===== config.mk =====
export PLATFORM = ihp-sg13g2
export DESIGN_NAME = lsu_subword_flat
export DESIGN_NICKNAME = d
export VERILOG_FILES = /design/src/rtl/lsu_subword_if.sv /design/src/rtl/lsu_subword.sv /design/src/flat_wrapper.sv
export SDC_FILE = /design/constraint.sdc
export NUM_CORES = 1
export LEC_CHECK = 0
export BUFFER_PORTS_ARGS = -buffer_cell sg13g2_buf_2
export CAP_MARGIN = 10
export CORE_MARGIN = 25
export CORE_UTILIZATION = 58
export CTS_BUF_LIST = sg13g2_buf_8 sg13g2_buf_16
export DETAILED_ROUTE_END_ITERATION = 8
export GPL_TIMING_DRIVEN = 0
export PLACE_DENSITY = 0.88
export REMOVE_ABC_BUFFERS = 1
export SETUP_SLACK_MARGIN = 0.05
export SLEW_MARGIN = 20
export SYNTH_ARGS = -nofsm -noshare
export SYNTH_HDL_FRONTEND = slang
export SYNTH_SLANG_ARGS = --single-unit

===== constraint.sdc =====
create_clock -name clk -period 3 [get_ports clk]
set_input_delay 0.15 -clock clk [delete_from_list [all_inputs] [get_ports clk]]
set_output_delay 0.15 -clock clk [all_outputs]
set_load 0.03 [all_outputs]

===== src/rtl/lsu_subword_if.sv =====
// ---------------------------------------------------------------------------
// lsu_subword_if
// Bundles the core-side request/response signals and the word-only memory
// port of the load/store unit.
//   Core side : req, is_store, size, sign_ext, addr, wdata  (to LSU)
//               busy, done, err, rdata                      (from LSU)
//   Memory    : mem_addr, mem_we, mem_wdata                 (from LSU)
//               mem_rdata                                   (to LSU)
// modport slave  : the LSU itself.
// modport master : the environment (core + memory) around the LSU.
// ---------------------------------------------------------------------------
interface lsu_subword_if #(
  parameter int ADDR_WIDTH = 32
);
  logic                  req;
  logic                  is_store;
  logic [1:0]            size;
  logic                  sign_ext;
  logic [ADDR_WIDTH-1:0] addr;
  logic [31:0]           wdata;
  logic                  busy;
  logic                  done;
  logic                  err;
  logic [31:0]           rdata;
  logic [ADDR_WIDTH-1:0] mem_addr;
  logic                  mem_we;
  logic [31:0]           mem_wdata;
  logic [31:0]           mem_rdata;

  modport slave (
    input  req, is_store, size, sign_ext, addr, wdata, mem_rdata,
    output busy, done, err, rdata, mem_addr, mem_we, mem_wdata
  );

  modport master (
    output req, is_store, size, sign_ext, addr, wdata, mem_rdata,
    input  busy, done, err, rdata, mem_addr, mem_we, mem_wdata
  );
endinterface


===== src/rtl/lsu_subword.sv =====
// ---------------------------------------------------------------------------
// lsu_subword
// Load/store unit between the core datapath and a word-only data memory.
// Byte/halfword/word loads with sign or zero extension; byte/halfword stores
// via read-modify-write, word stores written directly. Misaligned accesses
// and size=11 complete immediately with err=1 and no memory access.
// Ports:
//   clk  : clock, rising edge
//   rst  : synchronous active-high reset
//   bus  : lsu_subword_if.slave (request/response + memory port)
// ---------------------------------------------------------------------------
module lsu_subword #(
  parameter int ADDR_WIDTH = 32
) (
  input  logic          clk,
  input  logic          rst,
  lsu_subword_if.slave  bus
);

  typedef enum logic [1:0] {IDLE, RD, WR, FIN} state_e;

  state_e                state_q;
  logic                  err_q;
  logic [31:0]           rdata_q;
  logic                  is_store_q;
  logic [1:0]            size_q;
  logic                  sign_ext_q;
  logic [ADDR_WIDTH-1:0] addr_q;
  logic [31:0]           wdata_q;
  logic [31:0]           old_q;

  logic                  misalign_d;
  logic [31:0]           load_d;
  logic [31:0]           merged_d;

  // Extract the addressed lane from a memory word and extend it.
  function automatic logic [31:0] load_ext(input logic [31:0] w,
                                           input logic [1:0]  lo,
                                           input logic [1:0]  sz,
                                           input logic        sx);
    logic signed [7:0]  b;
    logic signed [15:0] h;
    b = w[{lo, 3'b000} +: 8];
    h = w[{lo[1], 4'b0000} +: 16];
    case (sz)
      2'b00:   return sx ? 32'(b) : {24'b0, b};
      2'b01:   return sx ? 32'(h) : {16'b0, h};
      default: return w;
    endcase
  endfunction

  // Replace the addressed lane of the old word with the store data.
  function automatic logic [31:0] store_merge(input logic [31:0] old,
                                              input logic [31:0] wd,
                                              input logic [1:0]  lo,
                                              input logic [1:0]  sz);
    logic [31:0] m;
    m = old;
    case (sz)
      2'b00:   m[{lo, 3'b000} +: 8]    = wd[7:0];
      2'b01:   m[{lo[1], 4'b0000} +: 16] = wd[15:0];
      default: m = wd;
    endcase
    return m;
  endfunction

  always_comb begin
    misalign_d = 1'b0;
    case (bus.size)
      2'b01:   misalign_d = bus.addr[0];
      2'b10:   misalign_d = (bus.addr[1:0] != 2'b00);
      2'b11:   misalign_d = 1'b1;
      default: misalign_d = 1'b0;
    endcase
  end

  assign load_d   = load_ext(bus.mem_rdata, addr_q[1:0], size_q, sign_ext_q);
  assign merged_d = store_merge(old_q, wdata_q, addr_q[1:0], size_q);

  // Request capture and RMW old-word latch; data only, no reset needed.
  always_ff @(posedge clk) begin
    if (state_q == IDLE && bus.req) begin
      is_store_q <= bus.is_store;
      size_q     <= bus.size;
      sign_ext_q <= bus.sign_ext;
      addr_q     <= bus.addr;
      wdata_q    <= bus.wdata;
    end
    if (state_q == RD && is_store_q) begin
      old_q <= bus.mem_rdata;
    end
  end

  // Control FSM; rdata is reset as well because it is a visible output.
  always_ff @(posedge clk) begin
    if (rst) begin
      state_q <= IDLE;
      err_q   <= 1'b0;
      rdata_q <= '0;
    end else begin
      case (state_q)
        IDLE: begin
          if (bus.req) begin
            if (misalign_d) begin
              err_q   <= 1'b1;
              state_q <= FIN;
            end else begin
              err_q   <= 1'b0;
              // Word stores skip the read; everything else reads first.
              state_q <= (bus.is_store && bus.size == 2'b10) ? WR : RD;
            end
          end
        end
        RD: begin
          if (is_store_q) begin
            state_q <= WR;
          end else begin
            rdata_q <= load_d;
            state_q <= FIN;
          end
        end
        WR:  state_q <= FIN;
        FIN: begin
          err_q   <= 1'b0;
          state_q <= IDLE;
        end
        default: state_q <= IDLE;
      endcase
    end
  end

  assign bus.busy      = (state_q != IDLE);
  assign bus.done      = (state_q == FIN);
  assign bus.err       = (state_q == FIN) & err_q;
  assign bus.rdata     = rdata_q;
  assign bus.mem_addr  = (state_q != IDLE) ? {addr_q[ADDR_WIDTH-1:2], 2'b00} : '0;
  // Reset gates the write strobe combinationally so an aborted WR never writes.
  assign bus.mem_we    = (state_q == WR) & ~rst;
  assign bus.mem_wdata = bus.mem_we ? merged_d : 32'h0;

endmodule


===== src/flat_wrapper.sv =====
// flat-port wrapper written by rule: the top's interface ports become plain ports
module lsu_subword_flat 
#(
  parameter int ADDR_WIDTH = 32
)
  (clk, rst, bus_req, bus_is_store, bus_size, bus_sign_ext, bus_addr, bus_wdata, bus_mem_rdata, bus_busy, bus_done, bus_err, bus_rdata, bus_mem_addr, bus_mem_we, bus_mem_wdata);
  lsu_subword_if #(.ADDR_WIDTH(ADDR_WIDTH)) bus_i ();
  input  logic clk;
  input  logic rst;
  input wire logic [$bits(bus_i.req)-1:0] bus_req;
  input wire logic [$bits(bus_i.is_store)-1:0] bus_is_store;
  input wire logic [$bits(bus_i.size)-1:0] bus_size;
  input wire logic [$bits(bus_i.sign_ext)-1:0] bus_sign_ext;
  input wire logic [$bits(bus_i.addr)-1:0] bus_addr;
  input wire logic [$bits(bus_i.wdata)-1:0] bus_wdata;
  input wire logic [$bits(bus_i.mem_rdata)-1:0] bus_mem_rdata;
  output wire logic [$bits(bus_i.busy)-1:0] bus_busy;
  output wire logic [$bits(bus_i.done)-1:0] bus_done;
  output wire logic [$bits(bus_i.err)-1:0] bus_err;
  output wire logic [$bits(bus_i.rdata)-1:0] bus_rdata;
  output wire logic [$bits(bus_i.mem_addr)-1:0] bus_mem_addr;
  output wire logic [$bits(bus_i.mem_we)-1:0] bus_mem_we;
  output wire logic [$bits(bus_i.mem_wdata)-1:0] bus_mem_wdata;
  assign bus_i.req = bus_req;
  assign bus_i.is_store = bus_is_store;
  assign bus_i.size = bus_size;
  assign bus_i.sign_ext = bus_sign_ext;
  assign bus_i.addr = bus_addr;
  assign bus_i.wdata = bus_wdata;
  assign bus_i.mem_rdata = bus_mem_rdata;
  assign bus_busy = bus_i.busy;
  assign bus_done = bus_i.done;
  assign bus_err = bus_i.err;
  assign bus_rdata = bus_i.rdata;
  assign bus_mem_addr = bus_i.mem_addr;
  assign bus_mem_we = bus_i.mem_we;
  assign bus_mem_wdata = bus_i.mem_wdata;
  lsu_subword #(.ADDR_WIDTH(ADDR_WIDTH)) u_core (.clk(clk), .rst(rst), .bus(bus_i));
endmodule

After elaboration in Yosys (flattened, before gate mapping)

Cells that the tools add are included.

Register bits: 135
Bits in latches: 0
RAM bits: 0
Bits in read-only memories: 0
Bits of input ports: 103
Output and inout port bits: 100
Word-level logic and storage cells: 56
Memories kept: 0

Add/subtract/negate cells: 2
$mul: 0
Div/mod/pow operators: 0
Order comparisons: 0
Equality and inequality tests: 8
Shift-type cells: 6
Multiplexer cells: 17
Bitwise gates (word level): 4
Reductions and logical operators: 10

Operator list:

| kind                      | count |
|---|---|
| $mux W32                  | 4 |
| $pmux W32 S2              | 2 |
| $bwmux W32                | 2 |
| $shift A16 B7 Y32 const A | 1 |
| $shift A8 B7 Y32 const A  | 1 |
| $shiftx A16 B7 Y32        | 1 |
| $shiftx A32 B6 Y16        | 1 |
| $shiftx A32 B6 Y8         | 1 |
| $shiftx A8 B7 Y32         | 1 |
| $neg A5 Y7                | 2 |
| $eq A2 B2 Y1 const B      | 4 |
| $pmux W2 S4               | 1 |
| $eq A2 B1 Y1 const B      | 3 |
| $mux W2                   | 3 |
| $reduce_bool A2 Y1        | 3 |
| $logic_not A2 Y1          | 2 |
| $reduce_and A2 Y1         | 2 |
| $logic_and A1 B1 Y1       | 3 |
| $mux W1                   | 3 |
| $pmux W1 S3               | 1 |
| $and A1 B1 Y1             | 2 |
| $ne A2 B2 Y1 const B      | 1 |
| $not A1 Y1                | 2 |
| $pmux W1 S2               | 1 |

Depth between registers and ports, before layout

Gate-level depths: netlist of run 1.

Depth after elaboration: 6
Gate-level depth with buffers: 8
Mapped depth without buffers: 4

Worst setup path after synthesis of run 1

No wires, ideal clock.

Path kind: register to output
Start: reg u_core.size_q[0]
End: out bus_mem_wdata[19]
Arrival time: 965 ps
Data required time: 2850 ps
Slack: 1885 ps
Stages on the path, launching flop included: 8
Path buffers: 3
Cells stage by stage: dfrbpq_1 buf_8 nand2b_1 buf_4 buf_2 and3_1 o21ai_1 a21oi_1

Cells in the longest elaborated chain, start to end: 3
Elaborated cells between the ends (all ways): 4
Those cells by class: 1 x eq/ne; 2 x mux; 1 x reduce/logical

Ends and longest elaborated chain:

| what                                                    | RTL line           | text |
|---|---|---|
| from (decl)                                             | lsu_subword.sv:26  | `logic [1:0] size_q;` |
| from (signal assigned)                                  | lsu_subword.sv:84  | `size_q <= bus.size;` |
| $eq A2 B1 Y1 / $logic_not A2 Y1 (equally long branches) | lsu_subword.sv:59  | `case (sz)` |
| $pmux W32 S2 (*)                                        | lsu_subword.sv:59  |  |
| $mux W32 (*)                                            | lsu_subword.sv:139 | `assign bus.mem_wdata = bus.mem_we ? merged_d : 32'h0;` |
| to (decl)                                               | flat_wrapper.sv:23 | `output wire logic [$bits(bus_i.mem_wdata)-1:0] bus_mem_wdata;` |

Mark *: on every way between the ends. The rest lies on a longest branch, timed or not.

Worst setup path after layout of run 1

Start: reg u_core.size_q[0]
End: out bus_mem_wdata[0]

The elaborated chain is that of the path after synthesis.

==> results.sh, run 1 <==
export IMPL_outcome="finished with violations"
export IMPL_violations="max-fanout violations"
export IMPL_root_buffer="buf_8"
export IMPL_fp_dieW_um=198.0
export IMPL_dp_hpwl_um=27400
export IMPL_syn_area_um2=12700
export IMPL_rsz0062_at_grt="false"
export IMPL_p_leak_uw=0.3726
export IMPL_fillCellCount=578
export IMPL_grt_max_degree=17
export IMPL_drtPass1Iterations=5
export IMPL_nNetsFinal=1278
export IMPL_utilization_pct=87.01
export IMPL_final_common_cell="buf_2"
export IMPL_setup_tns_ns=0
export IMPL_min_period_ns=2.815
export IMPL_end_kind="output pin"
export IMPL_taps=0
export IMPL_avgSynthCellArea_um2=18.59
export IMPL_cts_setup_buffers=0
export IMPL_peakVddDrop_mv=3.915
export IMPL_routed_wl_um=43960
export IMPL_cap_viol_max_count=0
export IMPL_drt_iter0_markers=836
export IMPL_drive_above_1_share_pct=21.78
export IMPL_hold_class="input pin to register"
export IMPL_diodes=0
export IMPL_crit_path_start_kind="register"
export IMPL_clock_latency_ns=0.37
export IMPL_min_period_over_period_pct=93.85
export IMPL_pre_cts_ws_ns=0.6838
export IMPL_dieArea_um2=39190
export IMPL_wl_metal4_um=5422
export IMPL_core_area_um2=21170
export IMPL_syn_inst=683
export IMPL_crit_type="register to output pin"
export IMPL_gp_congestion=0.5834
export IMPL_fin_skew_ns=0.01228
export IMPL_path_clk_slew_ns=0.03
export IMPL_final_cell_mix="201 x buf_2, 135 x dfrbpq_1, 135 x tiehi, 109 x mux2_1, 87 x dlygate4sd3_1"
export IMPL_p_per_area_nw_per_um2=395.4
export IMPL_yosysSeqAreaShare_pct=52.08
export IMPL_boundaryPins=203
export IMPL_setup_ws_ns=0.1846
export IMPL_drv_fanout=1
export IMPL_grt_antenna_before_repair=0
export IMPL_ant_nets=0
export IMPL_worst_pin_slew_ns=0.4067
export IMPL_cp_max_fo=8
export IMPL_wl_metal2_um=21660
export IMPL_grtUsageTotal_pct=14.54
export IMPL_setup_viol=0
export IMPL_area_growth_pct=45.04
export IMPL_drc=0
export IMPL_grt_pass1_wl_um=61980
export IMPL_grt_pass1_vias=7463
export IMPL_synthDistinctLibCells=29
export IMPL_r2r_setup_slack_ns=0.60
export IMPL_wl_per_cell_um=37.25
export IMPL_clockBufferDepth=3
export IMPL_cp_arrival_ns=2.67
export IMPL_rows=38
export IMPL_grt_ovfl_total=0
export IMPL_total_power_uw=7282
export IMPL_slew_viol_final=0
export IMPL_cts_sinks=135
export IMPL_ys_warn_count=1
export IMPL_htreeDepth=5
export IMPL_die_y_um=198.0
export IMPL_io_buffers=200
export IMPL_fmax_ghz=0.3552
export IMPL_ys_ff_latch=135
export IMPL_hold_viol=0
export IMPL_wl_metal3_um=16860
export IMPL_routed_via_density=6.406
export IMPL_start_util_pct=59.99
export IMPL_slew_limit_headroom_pct=83.78
export IMPL_cts_buffers=49
export IMPL_vias=7559
export IMPL_cp_required_ns=2.85
export IMPL_cts_tree="built"
path summary, 6_finish.rpt:
path	startpoint	cells past startpoint	to
max	u_core.size_q[0]	12	bus_mem_wdata[0]
min	bus_mem_rdata[16]	2	u_core.old_q[16]
max reg2reg	u_core.size_q[0]	11	u_core.bus.rdata[6]
min reg2reg	u_core.err_q	2	u_core.err_q
cell usage after synthesis:
cell type | number | area [µm²]
dfrbpq_1 | 135 | 6613
mux2_1 | 109 | 1978
a21oi_1 | 69 | 626.0
o21ai_1 | 57 | 517.1
nor2b_1 | 49 | 444.5
nand2_1 | 47 | 341.1
a22oi_1 | 32 | 347.2
buf_1 | 30 | 217.7
inv_1 | 25 | 136.1
nor3_1 | 25 | 226.8
buf_2 | 18 | 163.3
and2_1 | 12 | 108.9
and3_1 | 12 | 152.4
buf_4 | 11 | 159.7
a21o_1 | 10 | 127.0
a221oi_1 | 7 | 101.6
nand2b_1 | 6 | 54.43
buf_8 | 4 | 94.35
nand3_1 | 4 | 36.29
a21oi_2 | 3 | 43.55
nand4_1 | 3 | 32.66
nor2_1 | 3 | 21.77
nor4_2 | 3 | 65.32
or2_1 | 3 | 27.22
nand3b_1 | 2 | 25.40
nor2_2 | 1 | 10.89
nor4_1 | 1 | 10.89
tiehi | 1 | 7.258
tielo | 1 | 7.258
registers in the layout, indices dropped and copies added, names as in the netlist:
| signal | count |
|---|---|
| u_core.addr_q | 32 |
| u_core.bus.rdata | 32 |
| u_core.old_q | 32 |
| u_core.wdata_q | 32 |
| u_core.size_q | 2 |
| u_core.state_q | 2 |
| u_core.err_q | 1 |
| u_core.is_store_q | 1 |
| u_core.sign_ext_q | 1 |
layout make-up:
| type | instances | area [µm²] | share of cell area (%) |
|---|---|---|---|
| Sequential cell | 135 | 6613 | 35.91 |
| Multi-Input combinational cell | 458 | 5300 | 28.78 |
| Timing Repair Buffer | 369 | 3832 | 20.81 |
| Clock buffer | 49 | 1504 | 8.167 |
| Tie cell | 137 | 994.3 | 5.398 |
| Inverter | 25 | 136.1 | 0.7388 |
| Clock inverter | 7 | 38.10 | 0.2069 |
through the flow:
stage / cell area, µm² / instances / hold slack (ns)
after CTS: 18320 / 1174 / 0.0005326
after global routing: 18420 / 1180 / -0.0006612
final: 18420 / 1180 / 0.01778
after detailed placement: 15450 / 1037 / 0.2968
after global placement: 14860 / 955 / 0.2907
after floorplan: 13040 / 755 / 0.2059
metal layers:
metal,up-vias,global-route usage [%],share of wire (%)
Metal1,3365,-,-
Metal2,3596,38.04,49
Metal3,592,19.49,38
Metal4,6,3.095,12
Metal5,-,0,0.041
cells by family after synthesis:
logic type / synth area share (%)
other: 0.1143
AND/OR/NAND/NOR: 12.27
buffers and inverters: 6.073
AO/OA/AOI/OAI: 13.88
flip-flops: 52.08
multiplexers: 15.58
critical path, cell delays in order (launching register included):
cell and delay [ns]:
dfrbpq_1 0.16, buf_1 0.16, buf_1 0.23, buf_1 0.22, nand2b_1 0.12, buf_1 0.19
buf_2 0.23, a21o_1 0.15, buf_1 0.22, buf_1 0.23, nand2_1 0.12, a21oi_1 0.11
buf_2 0.14
power by group:
part | internal, µW | total (µW) | switching (µW)
combinational | 712 | 1640 | 927
clock | 1590 | 2310 | 721
sequential | 3090 | 3340 | 248
repair_timing:
action	4_1_cts	5_1_grt
gates resized for setup	0	1
hold buffers	81	6
setup endpoints to repair	0	3
hold endpoints to repair	81	6
Note: power is estimated with default switching activity, not from simulation.
==> inputs of run 2 (changes only) <==
Settings changed: MAX_ROUTING_LAYER set to Metal4.
==> results.sh, run 2 (same netlist as run 1, synthesis figures left out) <==
export IMPL_routed_via_density=6.523
export IMPL_final_common_cell="buf_2"
export IMPL_drc=0
export IMPL_nNetsFinal=1275
export IMPL_clock_latency_ns=0.37
export IMPL_fillCellCount=586
export IMPL_p_leak_uw=0.3734
export IMPL_cts_sinks=135
export IMPL_drv_fanout=1
export IMPL_root_buffer="buf_8"
export IMPL_worstReg2RegEnd="u_core.bus.rdata[6]"
export IMPL_crit_type="register to output pin"
export IMPL_cp_required_ns=2.85
export IMPL_ant_nets=0
export IMPL_end_kind="output pin"
export IMPL_worst_pin_slew_ns=0.4775
export IMPL_dp_hpwl_um=27400
export IMPL_cts_buffers=49
export IMPL_grt_antenna_before_repair=0
export IMPL_cp_arrival_ns=2.68
export IMPL_clockBufferDepth=3
export IMPL_drtPass1Iterations=5
export IMPL_setup_tns_ns=0
export IMPL_violations="max-fanout violations"
export IMPL_p_per_area_nw_per_um2=396.1
export IMPL_crit_path_start_kind="register"
export IMPL_cts_tree="built"
export IMPL_slew_limit_headroom_pct=80.96
export IMPL_slew_viol_final=0
export IMPL_min_period_over_period_pct=94.23
export IMPL_cp_max_fo=8
export IMPL_routed_wl_um=44250
export IMPL_peakVddDrop_mv=3.908
export IMPL_dp_cells=1037
export IMPL_hold_class="input pin to register"
export IMPL_area_growth_pct=44.65
export IMPL_io_buffers=200
export IMPL_r2r_setup_slack_ns=0.63
export IMPL_diodes=0
export IMPL_boundaryPins=203
export IMPL_hold_depth=2
export IMPL_min_period_ns=2.827
export IMPL_htreeDepth=5
export IMPL_rsz0062_at_grt="false"
export IMPL_fp_dieW_um=198.0
export IMPL_cap_viol_max_count=0
export IMPL_setup_viol=0
export IMPL_grt_pass1_wl_um=62270
export IMPL_wl_per_cell_um=37.60
export IMPL_grtUsageTotal_pct=20.18
export IMPL_core_area_um2=21170
export IMPL_pre_cts_ws_ns=0.6838
export IMPL_path_clk_slew_ns=0.03
export IMPL_vias=7677
export IMPL_hold_viol=0
export IMPL_fmax_ghz=0.3537
export IMPL_grt_ovfl_total=0
export IMPL_drt_iter0_markers=928
export IMPL_r2r_start="u_core.size_q[0]"
export IMPL_hp_start="bus_mem_rdata[20]"
export IMPL_setup_ws_ns=0.1730
export IMPL_final_cell_mix="201 x buf_2, 135 x dfrbpq_1, 135 x tiehi, 109 x mux2_1, 84 x dlygate4sd3_1"
export IMPL_instances_no_fill=1177
export IMPL_grt_pass1_vias=7493
export IMPL_fin_skew_ns=0.01361
export IMPL_outcome="finished with violations"
export IMPL_die_y_um=198.0
export IMPL_total_power_uw=7276
export IMPL_rows=38
export IMPL_gp_congestion=0.7299
export IMPL_start_util_pct=59.99
export IMPL_taps=0
export IMPL_worst_hold_path_endpoint="u_core.old_q[20]"
export IMPL_reg2reg_depth=11
export IMPL_drive_above_1_share_pct=21.84
export IMPL_grt_max_degree=17
export IMPL_whs_ns=0.01354
export IMPL_dieArea_um2=39190
## run 2: final cells by class
| cell class | count | area, µm² | share of cell area (%) |
|---|---|---|---|
| Clock inverter | 7 | 38.10 | 0.2074 |
| Multi-Input combinational cell | 458 | 5300 | 28.85 |
| Inverter | 25 | 136.1 | 0.7408 |
| Sequential cell | 135 | 6613 | 36.00 |
| Clock buffer | 49 | 1504 | 8.188 |
| Timing Repair Buffer | 366 | 3783 | 20.59 |
| Tie cell | 137 | 994.3 | 5.413 |
## run 2: worst max-delay path by stage
stage          slack, ns  cells past startpoint              start                  to
4_1_cts             0.24                     12   u_core.size_q[0]    bus_mem_wdata[0]
3_5_place_dp        0.68                     12   u_core.size_q[0]    bus_mem_wdata[0]
3_3_place_gp        0.20                      3  u_core.state_q[0]  u_core.wdata_q[29]
6_report            0.17                     12   u_core.size_q[0]    bus_mem_wdata[5]
5_1_grt             0.04                     12   u_core.size_q[0]    bus_mem_wdata[5]
2_1_floorplan       0.85                      3  u_core.state_q[0]    u_core.size_q[1]
## run 2: per-layer routing
| layer | routed length [µm] | share of wire, % | up-vias | track usage, % |
|---|---|---|---|---|
| Metal4 | 6289 | 14 | 0 | 3.129 |
| Metal3 | 16950 | 38 | 693 | 19.49 |
| Metal1 | - | - | 3365 | - |
| Metal2 | 21010 | 47 | 3619 | 38.10 |
| Metal5 | 0 | 0 | - | - |
## run 2: what timing repair did
| item | CTS | global route |
|---|---|---|
| setup endpoints to repair | 0 | 3 |
| resized for setup | 0 | 1 |
| setup buffers | 0 | 0 |
| hold endpoints to repair | 81 | 3 |
| hold buffers | 81 | 3 |
## run 2: worst max-delay path, cell delays in order (launching register included)
cell      delay, ns
dfrbpq_1       0.17
buf_1          0.17
buf_1          0.22
buf_1          0.23
nand2b_1       0.12
buf_1          0.18
buf_2          0.22
a21o_1         0.15
buf_1          0.22
buf_1          0.24
nand2_1        0.11
a21oi_1        0.13
buf_2          0.16
## run 2: through the flow
| step | cell area, µm² | util [%] |
|---|---|---|
| after global placement | 14860 | 70.20 |
| after detailed placement | 15450 | 73.01 |
| after global routing | 18370 | 86.78 |
| after CTS | 18320 | 86.54 |
| after floorplan | 13040 | - |
| final | 18370 | 86.78 |
## run 2: where the power goes
part | switching (µW) | internal (µW)
clock | 719 | 1590
combinational | 926 | 710
sequential | 247 | 3090
==> inputs of run 3 (changes only) <==
Settings changed: PLACE_DENSITY 0.88 to 0.93.
==> results.sh, run 3 (same netlist as run 1, synthesis figures left out) <==
export IMPL_outcome="finished with violations"
export IMPL_violations="max-fanout violations"
export IMPL_hold_class="input pin to register"
export IMPL_htreeDepth=5
export IMPL_cts_hold_fix_buffers=77
export IMPL_drv_fanout=1
export IMPL_wl_metal4_um=5538
export IMPL_path_clk_slew_ns=0.03
export IMPL_cts_resized=0
export IMPL_hold_depth=2
export IMPL_taps=0
export IMPL_wl_metal3_um=17330
export IMPL_setup_tns_ns=0
export IMPL_final_cell_mix="200 x buf_2, 135 x dfrbpq_1, 135 x tiehi, 109 x mux2_1, 81 x buf_1"
export IMPL_vias=7617
export IMPL_cts_buffers=49
export IMPL_cts_setup_buffers=0
export IMPL_p_per_area_nw_per_um2=397.7
export IMPL_fp_dieW_um=198.0
export IMPL_start_util_pct=59.99
export IMPL_boundaryPins=203
export IMPL_die_y_um=198.0
export IMPL_drt_iter0_markers=966
export IMPL_hp_start="bus_mem_rdata[16]"
export IMPL_reg2reg_depth=10
export IMPL_io_buffers=200
export IMPL_drc=0
export IMPL_grt_max_degree=17
export IMPL_cp_required_ns=3.24
export IMPL_crit_type="register to register"
export IMPL_cp_arrival_ns=2.75
export IMPL_final_common_cell="buf_2"
export IMPL_cap_viol_max_count=0
export IMPL_seq_power_share_pct=45.9
export IMPL_ant_nets=0
export IMPL_clockBufferDepth=3
export IMPL_routed_wl_um=44290
export IMPL_crit_path_start_kind="register"
export IMPL_worstReg2RegEnd="u_core.addr_q[30]"
export IMPL_combinationalPowerShare_pct=22.2
export IMPL_grt_pass1_vias=7264
export IMPL_fin_skew_ns=0.01209
export IMPL_diodes=0
export IMPL_r2r_setup_slack_ns=0.49
export IMPL_grt_antenna_before_repair=0
export IMPL_end_kind="register"
export IMPL_grtUsageTotal_pct=19.93
export IMPL_wl_metal2_um=21420
export IMPL_clock_latency_ns=0.37
export IMPL_cts_sinks=135
export IMPL_intPower_uw=5377
export IMPL_nNetsFinal=1268
export IMPL_rsz0062_at_grt="false"
export IMPL_gp_congestion=0.7317
export IMPL_utilization_pct=86.28
export IMPL_setup_viol=0
export IMPL_slew_limit_headroom_pct=83.92
export IMPL_p_sw_share_pct=25.96
export IMPL_cts_tree="built"
export IMPL_r2r_start="u_core.state_q[0]"
export IMPL_grt_pass1_wl_um=61620
export IMPL_core_area_um2=21170
export IMPL_min_period_ns=2.506
export IMPL_dieArea_um2=39190
export IMPL_root_buffer="buf_8"
export IMPL_drive_above_1_share_pct=21.88
export IMPL_clkPwrFrac_pct=31.8
export IMPL_drtPass1Iterations=5
export IMPL_wl_per_cell_um=37.85
export IMPL_min_period_over_period_pct=83.54
export IMPL_dp_hpwl_um=27210
export IMPL_area_growth_pct=43.81
export IMPL_whs_ns=0.01676
export IMPL_slew_viol_final=0
export IMPL_rows=38
export IMPL_routed_via_density=6.510
export IMPL_worst_hold_path_endpoint="u_core.old_q[16]"
export IMPL_p_leak_uw=0.3755
export IMPL_fmax_ghz=0.3990
export IMPL_hold_viol=0
export IMPL_grt_ovfl_total=0
export IMPL_peakVddDrop_mv=6.587
export IMPL_switching_power_uw=1885
export IMPL_worst_pin_slew_ns=0.4032
export IMPL_cp_max_fo=8
-- run 3: cell types whose count changed in the layout (fill, tap and decap cells not counted), sizes merged --
cell / delta
buf: -1
dlygate4sd3: -6
-- run 3: critical path, cell delays in order, from the launching register on --
cell and delay, ns:
dfrbpq_1 0.23, nor2_2 0.13, buf_1 0.21, buf_1 0.18, and2_1 0.13, buf_1 0.26
buf_1 0.31, buf_1 0.18, buf_1 0.19, buf_1 0.30, mux2_1 0.25
-- run 3: per-layer routing --
layer   GRT usage [%]  part of all wire (%)  up-vias
Metal3          19.55                    39      652
Metal1              -                     -     3351
Metal2          37.72                    48     3614
Metal4          2.643                    13        0
Metal5              -                     0        -
-- run 3: area by class of cell --
type                    count  area [µm²]
inverters                  25       136.1
repair buffers            359        3676
tie cells                 137       994.3
fillers                   611        2905
multi-input cells         458        5300
flip-flops and latches    135        6613
clock buffers              49        1504
clock inverters             7       38.10
-- run 3: worst max-delay path by stage --
stage	start	endpoint	slack [ns]	depth (start not counted)
CTS	u_core.state_q[0]	u_core.addr_q[16]	0.72	10
global route	u_core.state_q[0]	u_core.addr_q[28]	0.34	10
finish	u_core.state_q[0]	u_core.addr_q[30]	0.49	10
detailed placement	u_core.state_q[0]	u_core.addr_q[16]	0.76	10
global placement	u_core.state_q[0]	u_core.wdata_q[28]	0.18	3
floorplan	u_core.state_q[0]	u_core.size_q[1]	0.85	3
-- run 3: metrics by stage --
step           total power (µW)  instance area [µm²]  worst slack [ns]  instances
6_report                   7263                18260            0.4937       1170
3_5_place_dp               4748                15450            0.7606       1036
2_1_floorplan              4226                13040            0.8490        755
5_1_grt                    7465                18260            0.3441       1170
3_3_place_gp               4670                14860            0.1821        955
4_1_cts                    7082                18250            0.7198       1169
-- run 3: power groups by stage --
stage,logic (µW),clock network [µW],registers (µW)
5_1_grt,1710,2390,3370
6_report,1620,2310,3340
2_1_floorplan,903,0,3320
4_1_cts,1520,2250,3310
3_3_place_gp,1290,0,3380
3_5_place_dp,1430,0,3320
